===== config.mk =====
export PLATFORM = asap7
export DESIGN_NAME = pong_game_ctrl
export DESIGN_NICKNAME = d
export VERILOG_FILES = /design/src/rtl/pong_pkg.sv /design/src/rtl/pong_game_ctrl_frame_timer.sv /design/src/rtl/pong_game_ctrl.sv
export SDC_FILE = /design/constraint.sdc
export NUM_CORES = 1
export LEC_CHECK = 0
export ABC_AREA = 1
export BUFFER_PORTS_ARGS = -buffer_cell BUFx2_ASAP7_75t_R
export CAP_MARGIN = 20
export CORE_MARGIN = 1
export CORE_UTILIZATION = 58
export CORNER = BC
export CTS_CLUSTER_DIAMETER = 25
export CTS_CLUSTER_SIZE = 8
export DETAILED_ROUTE_END_ITERATION = 10
export GPL_ROUTABILITY_DRIVEN = 0
export GPL_TIMING_DRIVEN = 0
export PLACE_DENSITY = 0.87
export SYNTH_ARGS = -nofsm -noshare
export SYNTH_HDL_FRONTEND = slang
export SYNTH_SLANG_ARGS = --single-unit

===== constraint.sdc =====
# times in ps, capacitances in fF
create_clock -name clk -period 310 [get_ports clk]
set_clock_uncertainty 15 [all_clocks]
set_input_delay 46.5 -clock clk [delete_from_list [all_inputs] [get_ports clk]]
set_output_delay 46.5 -clock clk [all_outputs]
set_load 0.5 [all_outputs]

===== src/rtl/pong_pkg.sv =====
// Shared constants for the pong game-flow controller: FSM encodings, score width,
// serve directions and display geometry defaults.
package pong_pkg;

  localparam int SCORE_W       = 4;
  localparam int TIMER_W       = 9;
  localparam int DEF_DISP_COLS = 800;
  localparam int DEF_DISP_ROWS = 600;

  localparam logic LEFT  = 1'b0;
  localparam logic RIGHT = 1'b1;

  localparam logic [2:0] ST_ATTRACT = 3'd0;
  localparam logic [2:0] ST_SERVE   = 3'd1;
  localparam logic [2:0] ST_PLAY    = 3'd2;
  localparam logic [2:0] ST_POINT   = 3'd3;
  localparam logic [2:0] ST_OVER    = 3'd4;

  // Terminal count for a hold of n frames, where the count starts at zero.
  function automatic logic [TIMER_W-1:0] frames_term(input int n);
    return TIMER_W'(n - 1);
  endfunction

endpackage


===== src/rtl/pong_game_ctrl_frame_timer.sv =====
// Frame counter: counts frame ticks, clears on request and flags the tick on
// which the programmed terminal count is reached.
module frame_timer
  import pong_pkg::*;
(
  input  logic               clk,
  input  logic               rst,
  input  logic               clr_i,
  input  logic               tick_i,
  input  logic [TIMER_W-1:0] term_i,
  output logic               done_o
);

  logic [TIMER_W-1:0] count_q, count_d;

  always_comb begin
    // NOTE: default assignment first so no path through the block leaves count_d unassigned (no latch).
    count_d = count_q;
    if (clr_i) begin
      count_d = '0;
    end else if (tick_i) begin
      count_d = count_q + TIMER_W'(1);
    end
  end

  // NOTE: state registers use non-blocking assignments so all flops update together at the edge.
  always_ff @(posedge clk or posedge rst) begin
    if (rst) begin
      count_q <= '0;
    end else begin
      count_q <= count_d;
    end
  end

  assign done_o = tick_i && (count_q == term_i);

endmodule


===== src/rtl/pong_game_ctrl.sv =====
// Pong game-flow sequencer: attract/serve/play/point/over sequencing, scoring,
// winner declaration and per-paddle AI/player source select.
module pong_game_ctrl
  import pong_pkg::*;
#(
  parameter int DISP_COLS    = DEF_DISP_COLS,
  parameter int L_GOAL_COL   = 4,
  parameter int R_GOAL_COL   = DISP_COLS - 4,
  parameter int WIN_SCORE    = 7,
  parameter int SERVE_FRAMES = 60,
  parameter int POINT_FRAMES = 90,
  parameter int OVER_FRAMES  = 300
) (
  input  logic               clk,
  input  logic               rst,
  input  logic               frame_tick,
  input  logic               start_btn,
  input  logic               move_up_control_p0,
  input  logic               move_down_control_p0,
  input  logic               move_up_control_p1,
  input  logic               move_down_control_p1,
  input  logic [11:0]        ball_center_col,
  output logic               game_run,
  output logic               ball_reset,
  output logic               serve_dir,
  output logic [SCORE_W-1:0] score_p0,
  output logic [SCORE_W-1:0] score_p1,
  output logic               winner_valid,
  output logic               winner,
  output logic               ai_sel_p0,
  output logic               ai_sel_p1,
  output logic [2:0]         state
);

  localparam logic [11:0]        L_GOAL = 12'(L_GOAL_COL);
  localparam logic [11:0]        R_GOAL = 12'(R_GOAL_COL);
  localparam logic [SCORE_W-1:0] WIN    = SCORE_W'(WIN_SCORE);

  logic [2:0]         state_q, state_d;
  logic               game_run_q, game_run_d;
  logic               ball_reset_q, ball_reset_d;
  logic               serve_dir_q, serve_dir_d;
  logic [SCORE_W-1:0] score0_q, score0_d;
  logic [SCORE_W-1:0] score1_q, score1_d;
  logic               winner_valid_q, winner_valid_d;
  logic               winner_q, winner_d;
  logic               human0_q, human0_d;
  logic               human1_q, human1_d;
  logic               start_q;

  logic               start_edge, left_goal, right_goal, attract_goal;
  logic               timer_clr, timer_done;
  logic [TIMER_W-1:0] timer_term;

  assign start_edge = start_btn & ~start_q;
  assign left_goal  = ball_center_col <= L_GOAL;
  assign right_goal = ball_center_col >= R_GOAL;

  always_comb begin
    case (state_q)
      ST_SERVE: timer_term = frames_term(SERVE_FRAMES);
      ST_POINT: timer_term = frames_term(POINT_FRAMES);
      ST_OVER:  timer_term = frames_term(OVER_FRAMES);
      default:  timer_term = '0;
    endcase
  end

  // The timer restarts on every state change and idles where no hold is timed.
  assign timer_clr = (state_d != state_q) || (state_q == ST_ATTRACT) || (state_q == ST_PLAY);

  frame_timer u_frame_timer (
    .clk    (clk),
    .rst    (rst),
    .clr_i  (timer_clr),
    .tick_i (frame_tick),
    .term_i (timer_term),
    .done_o (timer_done)
  );

  always_comb begin
    state_d        = state_q;
    serve_dir_d    = serve_dir_q;
    score0_d       = score0_q;
    score1_d       = score1_q;
    winner_valid_d = winner_valid_q;
    winner_d       = winner_q;
    human0_d       = human0_q;
    human1_d       = human1_q;
    attract_goal   = 1'b0;

    case (state_q)
      ST_ATTRACT: begin
        human0_d = human0_q | move_up_control_p0 | move_down_control_p0;
        human1_d = human1_q | move_up_control_p1 | move_down_control_p1;
        if (start_edge) begin
          if (!human0_d && !human1_d) human0_d = 1'b1;
          state_d        = ST_SERVE;
          score0_d       = '0;
          score1_d       = '0;
          winner_valid_d = 1'b0;
          winner_d       = LEFT;
          serve_dir_d    = LEFT;
        end else if (frame_tick && (left_goal || right_goal)) begin
          attract_goal = 1'b1;
          serve_dir_d  = ~serve_dir_q;
        end
      end
      ST_SERVE: begin
        if (timer_done) state_d = ST_PLAY;
      end
      ST_PLAY: begin
        // The conceding side receives the next serve; left wins a double hit.
        if (frame_tick && left_goal) begin
          if (score1_q < WIN) score1_d = score1_q + SCORE_W'(1);
          serve_dir_d = LEFT;
          state_d     = ST_POINT;
        end else if (frame_tick && right_goal) begin
          if (score0_q < WIN) score0_d = score0_q + SCORE_W'(1);
          serve_dir_d = RIGHT;
          state_d     = ST_POINT;
        end
      end
      ST_POINT: begin
        if (timer_done) begin
          if (score0_q == WIN || score1_q == WIN) begin
            state_d        = ST_OVER;
            winner_valid_d = 1'b1;
            winner_d       = (score1_q == WIN) ? RIGHT : LEFT;
          end else begin
            state_d = ST_SERVE;
          end
        end
      end
      ST_OVER: begin
        if (timer_done || start_edge) begin
          state_d  = ST_ATTRACT;
          human0_d = 1'b0;
          human1_d = 1'b0;
        end
      end
      default: state_d = ST_ATTRACT;
    endcase

    game_run_d   = (state_d == ST_ATTRACT) || (state_d == ST_PLAY);
    ball_reset_d = (state_d == ST_SERVE) || (state_d == ST_OVER) || attract_goal;
  end

  always_ff @(posedge clk or posedge rst) begin
    if (rst) begin
      state_q        <= ST_ATTRACT;
      game_run_q     <= 1'b1;
      ball_reset_q   <= 1'b0;
      serve_dir_q    <= LEFT;
      score0_q       <= '0;
      score1_q       <= '0;
      winner_valid_q <= 1'b0;
      winner_q       <= LEFT;
      human0_q       <= 1'b0;
      human1_q       <= 1'b0;
      start_q        <= 1'b0;
    end else begin
      state_q        <= state_d;
      game_run_q     <= game_run_d;
      ball_reset_q   <= ball_reset_d;
      serve_dir_q    <= serve_dir_d;
      score0_q       <= score0_d;
      score1_q       <= score1_d;
      winner_valid_q <= winner_valid_d;
      winner_q       <= winner_d;
      human0_q       <= human0_d;
      human1_q       <= human1_d;
      start_q        <= start_btn;
    end
  end

  assign state        = state_q;
  assign game_run     = game_run_q;
  assign ball_reset   = ball_reset_q;
  assign serve_dir    = serve_dir_q;
  assign score_p0     = score0_q;
  assign score_p1     = score1_q;
  assign winner_valid = winner_valid_q;
  assign winner       = winner_q;
  assign ai_sel_p0    = ~human0_q;
  assign ai_sel_p1    = ~human1_q;

endmodule

* Word-level counts from Yosys, hierarchy flattened
Cells that the tools add are included.
** Operators by class
- Add/sub/neg operators :: 3
- Order comparisons :: 4
- Eq/ne operators :: 22
- Mux-type cells :: 40
- Bitwise operators :: 9
- Reduce and logical (&&, ||, !) cells :: 26
** Operators with widths (count)
- one-hot mux 9 bit (3 select lines) :: 1
- two-way mux 4 bit :: 6
- two-way mux 3 bit :: 7
- two-way mux 9 bit :: 2
- two-way mux 1 bit :: 16
- one-hot mux 4 bit (2 select lines) :: 2
- one-hot mux 3 bit (5 select lines) :: 1
- greater-or-equal comparator 12 x 10 -> 1 bit (second input constant) :: 1
- <= comparator 12 x 3 -> 1 bit (second input constant) :: 1
- inequality test 2 bit (second input constant) :: 5
- one-hot mux 1 bit (2 select lines) :: 5
- adder 9 x 1 -> 9 bit (second input constant) :: 1
- equality test 3 x 2 -> 1 bit (second input constant) :: 3
- equality test 9 bit :: 1
- adder 4 x 1 -> 4 bit (second input constant) :: 2
- equality test 4 x 3 -> 1 bit (second input constant) :: 2
- logical OR 1 bit :: 8
- less-than comparator 4 x 3 -> 1 bit (second input constant) :: 2
- inequality test 2 x 1 -> 1 bit (second input constant) :: 4
- AND reduction 4 bit :: 2
- nonzero test 2 bit :: 4
- equality test 3 x 1 -> 1 bit (second input constant) :: 2
- equality test 3 bit (second input constant) :: 2
- logical NOT 3 bit :: 2
- 11 further kinds :: 22
** Storage, ports and cells
- Bits in registers :: 28
- Logic and storage cells :: 116

* Longest topological paths before layout
Gate-level depths: netlist of the first run.
- Depth after elaboration :: 11
- Depth in mapped cells :: 13

* Modules after synthesis
A second synthesis of the first run with hierarchy kept.
** Unflattened totals
- Cells, all modules :: 225
- Area, all modules :: 30.210 um^2
** By module, submodules not included
- pong_game_ctrl :: instances 1, cells an instance 146, area an instance 19.348 um^2, seq. area each 7.203 um^2
- frame_timer :: instances 1, cells an instance 79, area an instance 10.862 um^2, seq. area each 3.412 um^2

* Least setup slack after synthesis of the first run
Ideal clock, no wire load.
- Path kind :: register to register
- From :: register state_q[0] (netlist: state[0])
- To :: register human0_q
- Setup time :: 15.0 ps
- Data arrival time :: 202.9 ps
- Required time :: 280.0 ps
- Slack :: 77.1 ps
- Stages on the path, launching flop included :: 14
- Path buffers :: 1
- Period minus slack after synthesis :: 232.9 ps
- Cell sequence :: DFFASRHQNx1 BUFx6f INVx6 NAND2x2 NOR2x1 INVx1 OAI21x1 NOR2x2 NAND2x2 NOR2x2 INVx1 AOI21x1 AND2x2 AOI21x1
** On the way
- Word-level cells in the longest chain between the ends :: 7
** RTL lines
- start, declared :: RTL line pong_game_ctrl.sv:39 : logic [2:0] state_q, state_d;
- start signal, assigned :: RTL line pong_game_ctrl.sv:162 : state_q <= state_d;
- equality test 3 bit, or another cell as far along :: RTL line pong_game_ctrl.sv:60, pong_game_ctrl.sv:91
- one-hot mux 9 bit (3 select lines) :: RTL line pong_game_ctrl.sv:60 : case (state_q)
- equality test 9 bit :: RTL line pong_game_ctrl_frame_timer.sv:35 : assign done_o = tick_i && (count_q == term_i);
- logical AND 1 bit :: RTL line pong_game_ctrl_frame_timer.sv:35
- logical OR 1 bit :: RTL line pong_game_ctrl.sv:135 : if (timer_done || start_edge) begin
- inequality test 2 bit (no source line)
- AND reduction 2 bit (no source line)
- end signal, assigned :: RTL line pong_game_ctrl.sv:170 : human0_q <= human0_d;
- end, declared :: RTL line pong_game_ctrl.sv:47 : logic human0_q, human0_d;
Several ways; a longest one is shown, not always the timed one.
A chain may end at the register's enable or synchronous reset.

* Final worst setup path of the first run
- From :: register state_q[1] (netlist: state[1])
- To :: register u_frame_timer.count_q[1]
** On the way
- Word-level cells in the longest chain between the ends :: 11
** RTL lines
- equality test 3 bit, or another cell as far along :: RTL line pong_game_ctrl.sv:60, pong_game_ctrl.sv:91
- one-hot mux 9 bit (3 select lines) :: RTL line pong_game_ctrl.sv:60
- equality test 9 bit :: RTL line pong_game_ctrl_frame_timer.sv:35
- logical AND 1 bit :: RTL line pong_game_ctrl_frame_timer.sv:35
- logical OR 1 bit :: RTL line pong_game_ctrl.sv:135
- two-way mux 3 bit :: RTL line pong_game_ctrl.sv:135
- one-hot mux 3 bit (5 select lines) :: RTL line pong_game_ctrl.sv:91 : case (state_q)
- inequality test 3 bit :: RTL line pong_game_ctrl.sv:69 : assign timer_clr = (state_d != state_q) || (state_q == ST_ATTRACT) || (state_q == ST_PLAY);
- logical OR 1 bit :: RTL line pong_game_ctrl.sv:69
- logical OR 1 bit (*) :: RTL line pong_game_ctrl.sv:69
- two-way mux 9 bit / nonzero test 2 bit (equally long branches)
- end signal, assigned :: RTL line pong_game_ctrl_frame_timer.sv:31 : count_q <= count_d;
- end, declared :: RTL line pong_game_ctrl_frame_timer.sv:14 : logic [TIMER_W-1:0] count_q, count_d;
Mark *: on every way between the ends. The rest lies on a longest branch, timed or not.

==> flow_summary_export.csv, run 1 <==
group,metric,value,unit
run_status,status,"finished, final reports clean",
detailed_routing,drt-pass1-iter-count,3,
die,fp.dieArea,87.1,um2
setup_path,slowest_stage,"DFFASRHQNx1",
setup_path,cp.arrival,266,ps
setup_path,path_cells,"BUFx6f > NAND2x2 > NOR2x1 > NOR2x1 > OAI21x1 > NOR2x1 > NAND2x1 > NOR2x2 > NOR2x2 > NOR3x2 > NOR3x1",
cells_and_area,area.sequential,10.6,um2
logic_synthesis,synth_area,31.2,um2
detailed_routing,vias,2121,
logic_synthesis,avgSynthCellArea,0.130,um2
global_routing,grt_max_degree,29,
logic_synthesis,synth-main-ff-cell,"DFFASRHQNx1",
sta,hold_viol,0,
setup_path,r2r_slack,54,ps
sta,rsz0062_at_grt,"false",
logic_synthesis,async_reset_ff_frac,1.00,
sta,period_minus_slack,256,ps
detailed_routing,vias_per_cell,5.86,
global_routing,use_m4,0.0220,
setup_path,r2r-start,"state[1]",
logic_synthesis,ys_ff_latch,28,
global_routing,busiest_layer,"M2",
clocking,clock-root-buffer,"BUFx2",
global_routing,grt_pass1_vias,2113,
detailed_routing,postRouteAntennaNets,0,
cells_and_area,final_layout_size_suffix_gt1_frac,0.277,
cells_and_area,diodes,0,
clocking,cts_resized,0,
setup_path,end_kind,"flip-flop",
die,die_w,9.33,um
detailed_routing,route.detailed.drc,0,
clocking,cts_buffer_depth,2,
sta,worst_pin_slew,176,ps
logic_synthesis,synth_warnings,1,
sta,fin_crit_sh,0.825,
clocking,cts_num_sinks,28,
global_routing,gr-usage-m3,0.158,
setup_path,cp-start-kind,"flip-flop",
placed_design,dpl.hpwl,428,um
sta,slew_headroom,0.450,
logic_synthesis,post-synth-top-count-cell,"INVx1",
clocking,cts_buffers,3,
logic_synthesis,synthTopCellsByArea,"DFFASRHQNx1, NOR2x1, NAND2x1",
setup_path,crit_fanout,9,
sta,fmax,3910,MHz
cells_and_area,fin_nets,331,
setup_path,slowest_delay,48,ps
sta,fin_tns_setup,0,ps
global_routing,grt_pass1_wl,906,um
clocking,clkTransAtPathRegs,36,ps
setup_path,reg2reg_depth,11,
logic_synthesis,synth_area_leader_cell,"DFFASRHQNx1",
global_routing,grt_usage,0.0778,
cells_and_area,area_delta_synth_final,18.7,%
global_routing,grt_overflow,0,
setup_path,r2r_end,"u_frame_timer.count_q[1]",
detailed_routing,wirelength,517,um
placed_design,place_area,36.6,um2
clocking,cts_max_level,1,
power,p_leak,20.2,nW
detailed_routing,wl_per_cell,1.43,um
power,ir_drop,0.00353,V
detailed_routing,drt_iter0_markers,12,
sta,setup-violations-final,0,
clocking,postCtsSetupRepairBufs,0,
cells_and_area,fin_area,37.0,um2
die,start_util,0.610,
setup_path,cp.required,320,ps
die,die_y,9.33,um
cells_and_area,multiInputGateArea,17.7,um2
global_routing,use_m2,0.173,
setup_path,path_class,"flip-flop to flip-flop",
logic_synthesis,synthTopCellsByCount,"INVx1, NOR2x1, DFFASRHQNx1",
clocking,cts_tree,"done",
die,num_rows,26,
logic_synthesis,synth.distinct_cells,28,
cells_and_area,fillers,288,
power,powerDensity,15400,nW/um2
logic_synthesis,seq_area_frac_synth,0.340,
setup_path,crit_top_cell,"NOR2x1",
sta,holdWs,12.4,ps
hold_path,min_path_type,"input port to flip-flop",
clocking,clkLatencyLatePin,39,ps
placed_design,portBuffers,37,
die,core-area,51.2,um2
hold_path,hold_path_end,"start_q",
die,io_pins,38,
logic_synthesis,syn_inst,240,
job,max-cap-violations,0,
logic_synthesis,netlist.area_leader.share,0.340,
hold_path,hp-start,"start_btn",
sta,drv_slew,0,
hold_path,hold_depth,3,
## cell usage in the layout, fill, tap and decap left out
master,n
DFFASRHQNx1,28
OAI22x1,2
NAND2x1,25
TIEHIx1,28
AND3x1,7
NOR2x1,32
OR4x1,5
OA21x2,3
XOR2x2,6
OA211x2,1
INVx3,2
AND2x2,8
OR2x2,2
NOR2x2,6
INVx6,1
INVx1,41
NOR3x1,10
AOI21x1,15
BUFx2,45
NAND3x1,4
INVx5,1
OAI21x1,15
NOR3x2,1
NAND3x2,1
BUFx6f,4
AO21x1,12
NAND2x2,4
XNOR2x2,1
## layout make-up
type / count / share of cell area
buffer: 7 / 0.0217
clock buffer: 3 / 0.00591
clock inverter: 1 / 0.00197
inverter: 44 / 0.0563
multi-input combinational: 160 / 0.477
sequential: 28 / 0.287
tap: 52 / 0.0409
tie: 28 / 0.0331
timing repair buffer: 39 / 0.0768
## flip-flops by register name, summed over array words and instances, names as in the netlist
signal / flops
ball_reset: 1
game_run: 1
human0_q: 1
human1_q: 1
score_p0: 4
score_p1: 4
serve_dir: 1
start_q: 1
state: 3
u_frame_timer.count_q: 9
winner: 1
winner_valid: 1
## worst max path at each step
stage / slack, ps / endpoint / cells after the start / from
2_1_floorplan: 77 / human0_q / 13 / state[0]
3_3_place_gp: 65 / u_frame_timer.count_q[4] / 12 / state[0]
3_5_place_dp: 62 / u_frame_timer.count_q[1] / 11 / state[0]
4_1_cts: 55 / u_frame_timer.count_q[1] / 11 / state[1]
5_1_grt: 44 / u_frame_timer.count_q[1] / 11 / state[1]
6_report: 54 / u_frame_timer.count_q[1] / 11 / state[1]
## through the flow
step	worst slack [ps]	cells	power, W	util
after global routing	43.7	362	0.000594	0.724
after floorplan	77.1	267	0.000461	-
final	54.2	362	0.000572	0.724
after global placement	64.6	356	0.000512	0.715
after CTS	54.6	362	0.000575	0.724
after detailed placement	62.4	356	0.000517	0.715
## kinds of logic after synthesis
group	synth area share
compound gates	0.169
xor+xnor	0.0360
simple gates	0.361
other cells	0.00140
flops	0.340
buf+inv	0.0925
## timing repair
item,4_1_cts,5_1_grt
endpoints found under the hold margin,1,0
endpoints found under the setup margin,0,0
hold buffers,2,0
## power by group
part	total (W)	internal, W	switching [W]
Combinational	0.000314	0.000139	0.000175
Clock	0.0000582	0.0000154	0.0000429
Sequential	0.000200	0.000166	0.0000339
## layer usage
| metal | wire length [um] | up-vias |
|---|---|---|
| M3 | 251 | 120 |
| M5 | 15 | 0 |
| M4 | 55 | 14 |
| M2 | 194 | 1126 |
| M6 | 0 | 0 |
| M1 | - | 861 |
| M7 | 0 | - |
## worst max-delay path, delay by kind of cell (launching register included)
kind / cells / cell delay [ps]
AND/OR/NAND/NOR: 9 / 140
flip-flops: 1 / 48
buffers and inverters: 1 / 21
AO/OA/AOI/OAI: 1 / 12
Note: power is estimated with default switching activity, not from simulation.
==> run 2, diff against run 1 <==
Settings changed: CORE_UTILIZATION 58 to 52, PLACE_DENSITY 0.87 to 0.83.
Clock period 310 ps to 210 ps, I/O delays scaled along.
==> flow_summary_export.csv, run 2 (same netlist as run 1, synthesis figures left out) <==
group,metric,value,unit
sta,fin_crit_sh,1.20,
global_routing,grt_usage,0.0746,
sta,period_minus_slack,252,ps
detailed_routing,wirelength,566,um
global_routing,grt_pass1_wl,954,um
cells_and_area,final_cell_mix,"BUFx2, INVx1, NOR2x1",
clocking,cts_buffers,3,
detailed_routing,route.detailed.drc,0,
cells_and_area,top_register,"u_frame_timer.count_q",
sta,rsz0062_at_grt,"true",
power,power,0.000887,W
setup_path,r2r_end,"u_frame_timer.count_q[0]",
job,max-cap-violations,0,
detailed_routing,postRouteAntennaNets,0,
sta,hold_viol,0,
detailed_routing,vias,2311,
detailed_routing,vias_per_cell,5.82,
hold_path,min_path_type,"input port to flip-flop",
power,p_leak,25.4,nW
clocking,cts_num_sinks,28,
clocking,clock-root-buffer,"BUFx2",
die,io_pins,38,
power,ir_drop,0.00615,V
die,num_rows,28,
setup_path,endpoint,"u_frame_timer.count_q[0]",
setup_path,critPathLaunch,"state[0]",
cells_and_area,final_layout_size_suffix_gt1_frac,0.367,
die,die_y,9.75,um
setup_path,reg2reg_depth,13,
global_routing,grt_overflow,0,
cells_and_area,diodes,0,
sta,setup-violations-final,24,
power,combPwrFrac,0.568,
cells_and_area,largest_register_ffs,9,
cells_and_area,layout_commonest_cell,"BUFx2",
clocking,clkLatencyLatePin,39,ps
setup_path,cp.arrival,263,ps
detailed_routing,drt_iter0_markers,18,
die,fp.dieArea,95.0,um2
sta,setup_slack,-42.0,ps
cells_and_area,final_cell_count_no_fill,397,
detailed_routing,wl_per_cell,1.43,um
clocking,clkTransAtPathRegs,37,ps
detailed_routing,drt-pass1-iter-count,4,
run_status,violations,"setup timing",
die,start_util,0.538,
placed_design,place_ws,-39.1,ps
power,powerDensity,21600,nW/um2
cells_and_area,area_delta_synth_final,31.5,%
global_routing,grt_pass1_vias,2192,
sta,drv_slew,0,
setup_path,path_class,"flip-flop to flip-flop",
die,die_w,9.75,um
cells_and_area,fin_nets,362,
run_status,status,"finished, violations left",
clocking,cts_max_level,1,
power,p_int,0.000502,W
sta,slew_headroom,0.451,
power,netSwitchingPower,0.000385,W
sta,worst_pin_slew,176,ps
placed_design,dp_cells,360,
power,clockPowerShare,0.099,
setup_path,cp.required,221,ps
setup_path,r2r-start,"state[0]",
setup_path,r2r_slack,-42,ps
power,switching_share,0.434,
clocking,cts_tree,"done",
setup_path,crit_fanout,9,
cells_and_area,utilization,0.708,
placed_design,dpl.hpwl,423,um
setup_path,end_kind,"flip-flop",
sta,fmax,3970,MHz
die,core-area,58.0,um2
clocking,cts_buffer_depth,2,
placed_design,portBuffers,37,
setup_path,cp-start-kind,"flip-flop",
global_routing,grt_max_degree,29,
power,seqPwrFrac,0.332,
-- run 2: final cells by class --
class,count,area [um2]
sequential,28,10.6
clock buffer,3,0.219
fill,295,16.9
clock inverter,1,0.0729
tap,56,1.63
tie,28,1.22
timing repair buffer,69,5.86
multi-input combinational,161,18.4
inverter,44,2.14
buffer,7,0.875
-- run 2: metal layers --
| layer | part of all wire | track usage | vias up | wire length (um) |
|---|---|---|---|---|
| M6 | 0 | 0 | 0 | 0 |
| M7 | 0 | 0 | - | 0 |
| M2 | 0.37 | 0.171 | 1241 | 211 |
| M1 | - | - | 923 | - |
| M3 | 0.51 | 0.152 | 129 | 288 |
| M4 | 0.087 | 0.0160 | 18 | 49 |
| M5 | 0.028 | 0.0215 | 0 | 16 |
-- run 2: stage by stage --
| step | TNS [ps] | instance area, um2 | hold WS (ps) |
|---|---|---|---|
| floorplan | -247 | 32.6 | 6.53 |
| global placement | -492 | 36.9 | 18.5 |
| CTS | -574 | 39.5 | 1.80 |
| global route | -875 | 41.0 | 1.96 |
| detailed placement | -537 | 36.9 | 18.5 |
| finish | -727 | 41.0 | 3.04 |
-- run 2: repair_timing --
| action | 4_1_cts | 5_1_grt |
|---|---|---|
| hold buffers | 3 | 0 |
| gates resized for setup | 7 | 8 |
| setup endpoints to repair | 22 | 23 |
| endpoints found under the hold margin | 1 | 0 |
| pin swaps | 16 | 12 |
| setup buffers | 15 | 14 |
| gates cloned | 1 | 0 |
-- run 2: power groups by stage --
stage | clock network (W) | registers (W) | logic, W
final | 0.0000882 | 0.000295 | 0.000504
after global routing | 0.0000931 | 0.000300 | 0.000528
after CTS | 0.0000883 | 0.000295 | 0.000493
after detailed placement | 0 | 0.000301 | 0.000461
after global placement | 0 | 0.000299 | 0.000458
after floorplan | 0 | 0.000295 | 0.000388
-- run 2: worst min-delay path by stage --
stage | startpoint | endpoint | slack [ps] | cells after the start
2_1_floorplan | start_btn | start_q | 7 | 0
3_3_place_gp | start_btn | start_q | 18 | 1
3_5_place_dp | start_btn | start_q | 18 | 1
4_1_cts | move_up_control_p1 | human1_q | 2 | 4
5_1_grt | move_up_control_p1 | human1_q | 2 | 4
6_report | move_up_control_p1 | human1_q | 3 | 4
-- run 2: worst max-delay path, cell delays in order (launching register included) --
cell         delay, ps
DFFASRHQNx1         49
BUFx6f              22
AOI21x1             13
INVx1                9
NAND2x1             16
AOI21x1             10
NAND2x1             10
NOR2x1              15
INVx1               14
NOR2x1              11
AOI21x1             11
OAI21x1             11
BUFx6f              18
NOR3x1              11
==> run 3, diff against run 2 <==
Settings changed: GPL_TIMING_DRIVEN 0 to default.
==> flow_summary_export.csv, run 3 (same netlist as run 1, synthesis figures left out) <==
group,metric,value,unit
run_status,status,"finished, violations left",
run_status,violations,"setup timing",
power,ir_drop,0.00503,V
sta,period_minus_slack,248,ps
cells_and_area,diodes,0,
cells_and_area,layout_commonest_cell,"BUFx3",
setup_path,slowest_delay,48,ps
power,netSwitchingPower,0.000410,W
global_routing,grt_max_degree,17,
detailed_routing,wl_m2,232,um
cells_and_area,fillers,272,
global_routing,grt_pass1_vias,2249,
placed_design,place_area,41.4,um2
setup_path,crit_fanout,7,
clocking,clock-root-buffer,"BUFx2",
detailed_routing,postRouteAntennaNets,0,
clocking,cts_num_sinks,28,
setup_path,r2r_slack,-38,ps
hold_path,hold_depth,4,
detailed_routing,vias,2493,
power,combPwrFrac,0.614,
sta,drv_slew,0,
setup_path,cp-start-kind,"flip-flop",
setup_path,endpoint,"u_frame_timer.count_q[7]",
placed_design,portBuffers,37,
die,die_w,9.75,um
power,p_int,0.000570,W
die,die_y,9.75,um
cells_and_area,area_delta_synth_final,41.6,%
placed_design,dp_cells,409,
die,start_util,0.538,
power,switching_share,0.418,
setup_path,end_kind,"flip-flop",
global_routing,busiest_layer,"M3",
power,p_leak,29.1,nW
sta,hold_viol,0,
detailed_routing,vias_per_cell,5.80,
die,fp.dieArea,95.0,um2
detailed_routing,wl_per_cell,1.52,um
global_routing,grt_usage,0.0799,
power,clockPowerShare,0.088,
cells_and_area,utilization,0.762,
clocking,clkTransAtPathRegs,37,ps
setup_path,r2r_end,"u_frame_timer.count_q[7]",
clocking,cts_buffers,3,
cells_and_area,largest_register_ffs,9,
setup_path,cp.arrival,259,ps
cells_and_area,final_cell_count_no_fill,430,
setup_path,critPathLaunch,"state[0]",
setup_path,path_cells,"BUFx6f > INVx6 > NAND2x2 > OAI21x1 > NAND3x1 > NOR2x1 > NAND2x1 > NOR2x1 > AOI21x1 > OAI21x1 > BUFx6f > NOR3x1",
detailed_routing,wl_m3,353,um
global_routing,grt_pass1_wl,993,um
sta,setup-violations-final,24,
sta,setup_slack,-38.2,ps
clocking,cts_tree,"done",
sta,slew_headroom,0.735,
sta,fin_crit_sh,1.18,
detailed_routing,wl_m4,52,um
detailed_routing,wirelength,655,um
placed_design,place_ws,-29.4,ps
global_routing,use_m2,0.170,
clocking,cts_buffer_depth,2,
cells_and_area,fin_nets,395,
die,io_pins,38,
power,seqPwrFrac,0.298,
setup_path,path_class,"flip-flop to flip-flop",
die,core-area,58.0,um2
cells_and_area,top_register,"u_frame_timer.count_q",
setup_path,cp.required,221,ps
sta,worst_pin_slew,84.7,ps
sta,rsz0062_at_grt,"true",
hold_path,min_path_type,"input port to flip-flop",
setup_path,r2r-start,"state[0]",
cells_and_area,final_layout_size_suffix_gt1_frac,0.425,
detailed_routing,route.detailed.drc,0,
clocking,cts_max_level,1,
global_routing,gr-usage-m3,0.172,
cells_and_area,fin_area,44.2,um2
global_routing,grt_overflow,0,
detailed_routing,drt_iter0_markers,15,
power,powerDensity,22200,nW/um2
global_routing,use_m4,0.0181,
detailed_routing,drt-pass1-iter-count,3,
cells_and_area,final_cell_mix,"BUFx3, BUFx2, INVx1",
sta,fmax,4030,MHz
placed_design,dpl.hpwl,500,um
setup_path,slowest_stage,"DFFASRHQNx1",
die,num_rows,28,
sta,fin_tns_setup,-665,ps
setup_path,reg2reg_depth,12,
clocking,clkLatencyLatePin,40,ps
job,max-cap-violations,0,
-- run 3: worst min path at each step --
stage                             startpoint        to
after global placement             start_btn   start_q
after detailed placement           start_btn   start_q
after CTS                                rst  state[0]
final                     move_up_control_p1  human1_q
after floorplan                    start_btn   start_q
after global routing      move_up_control_p1  human1_q
-- run 3: final cells by class --
type | instances | area [um2] | area share
tie | 28 | 1.22 | 0.0277
timing repair buffer | 109 | 9.74 | 0.220
tap | 56 | 1.63 | 0.0370
multi-input combinational | 161 | 18.6 | 0.420
sequential | 28 | 10.6 | 0.240
inverter | 44 | 2.11 | 0.0479
clock inverter | 1 | 0.0729 | 0.00165
clock buffer | 3 | 0.219 | 0.00495
-- run 3: worst max-delay path, delay by kind of cell (launching register included) --
kind                   cells  cell delay [ps]
AO/OA/AOI/OAI              3               38
buffers and inverters      3               45
flip-flops                 1               48
AND/OR/NAND/NOR            6               81
-- run 3: layer usage --
layer	part of all wire	vias up
M1	-	992
M2	0.35	1347
M3	0.54	136
M4	0.079	18
M5	0.026	0
M6	0	0
M7	0	-
-- run 3: what timing repair did --
item	CTS	global route
cloned	1	0
endpoints found under the hold margin	11	2
setup buffers	5	6
hold buffers	4	1
gates resized for setup	3	10
pin swaps	8	5
setup endpoints to repair	22	25
-- run 3: power by group through the flow --
stage                     clock network, W  registers (W)  logic, W
after floorplan                          0       0.000295  0.000388
after global placement                   0       0.000294  0.000569
after detailed placement                 0       0.000296  0.000576
after CTS                        0.0000862       0.000290  0.000584
after global routing             0.0000911       0.000295  0.000626
final                            0.0000865       0.000292  0.000602
-- run 3: stage by stage --
step | power [W] | hold slack [ps]
finish | 0.000980 | 2.36
global route | 0.00101 | 2.25
CTS | 0.000960 | 0.928
detailed placement | 0.000872 | 18.6
global placement | 0.000864 | 18.5
floorplan | 0.000683 | 6.53
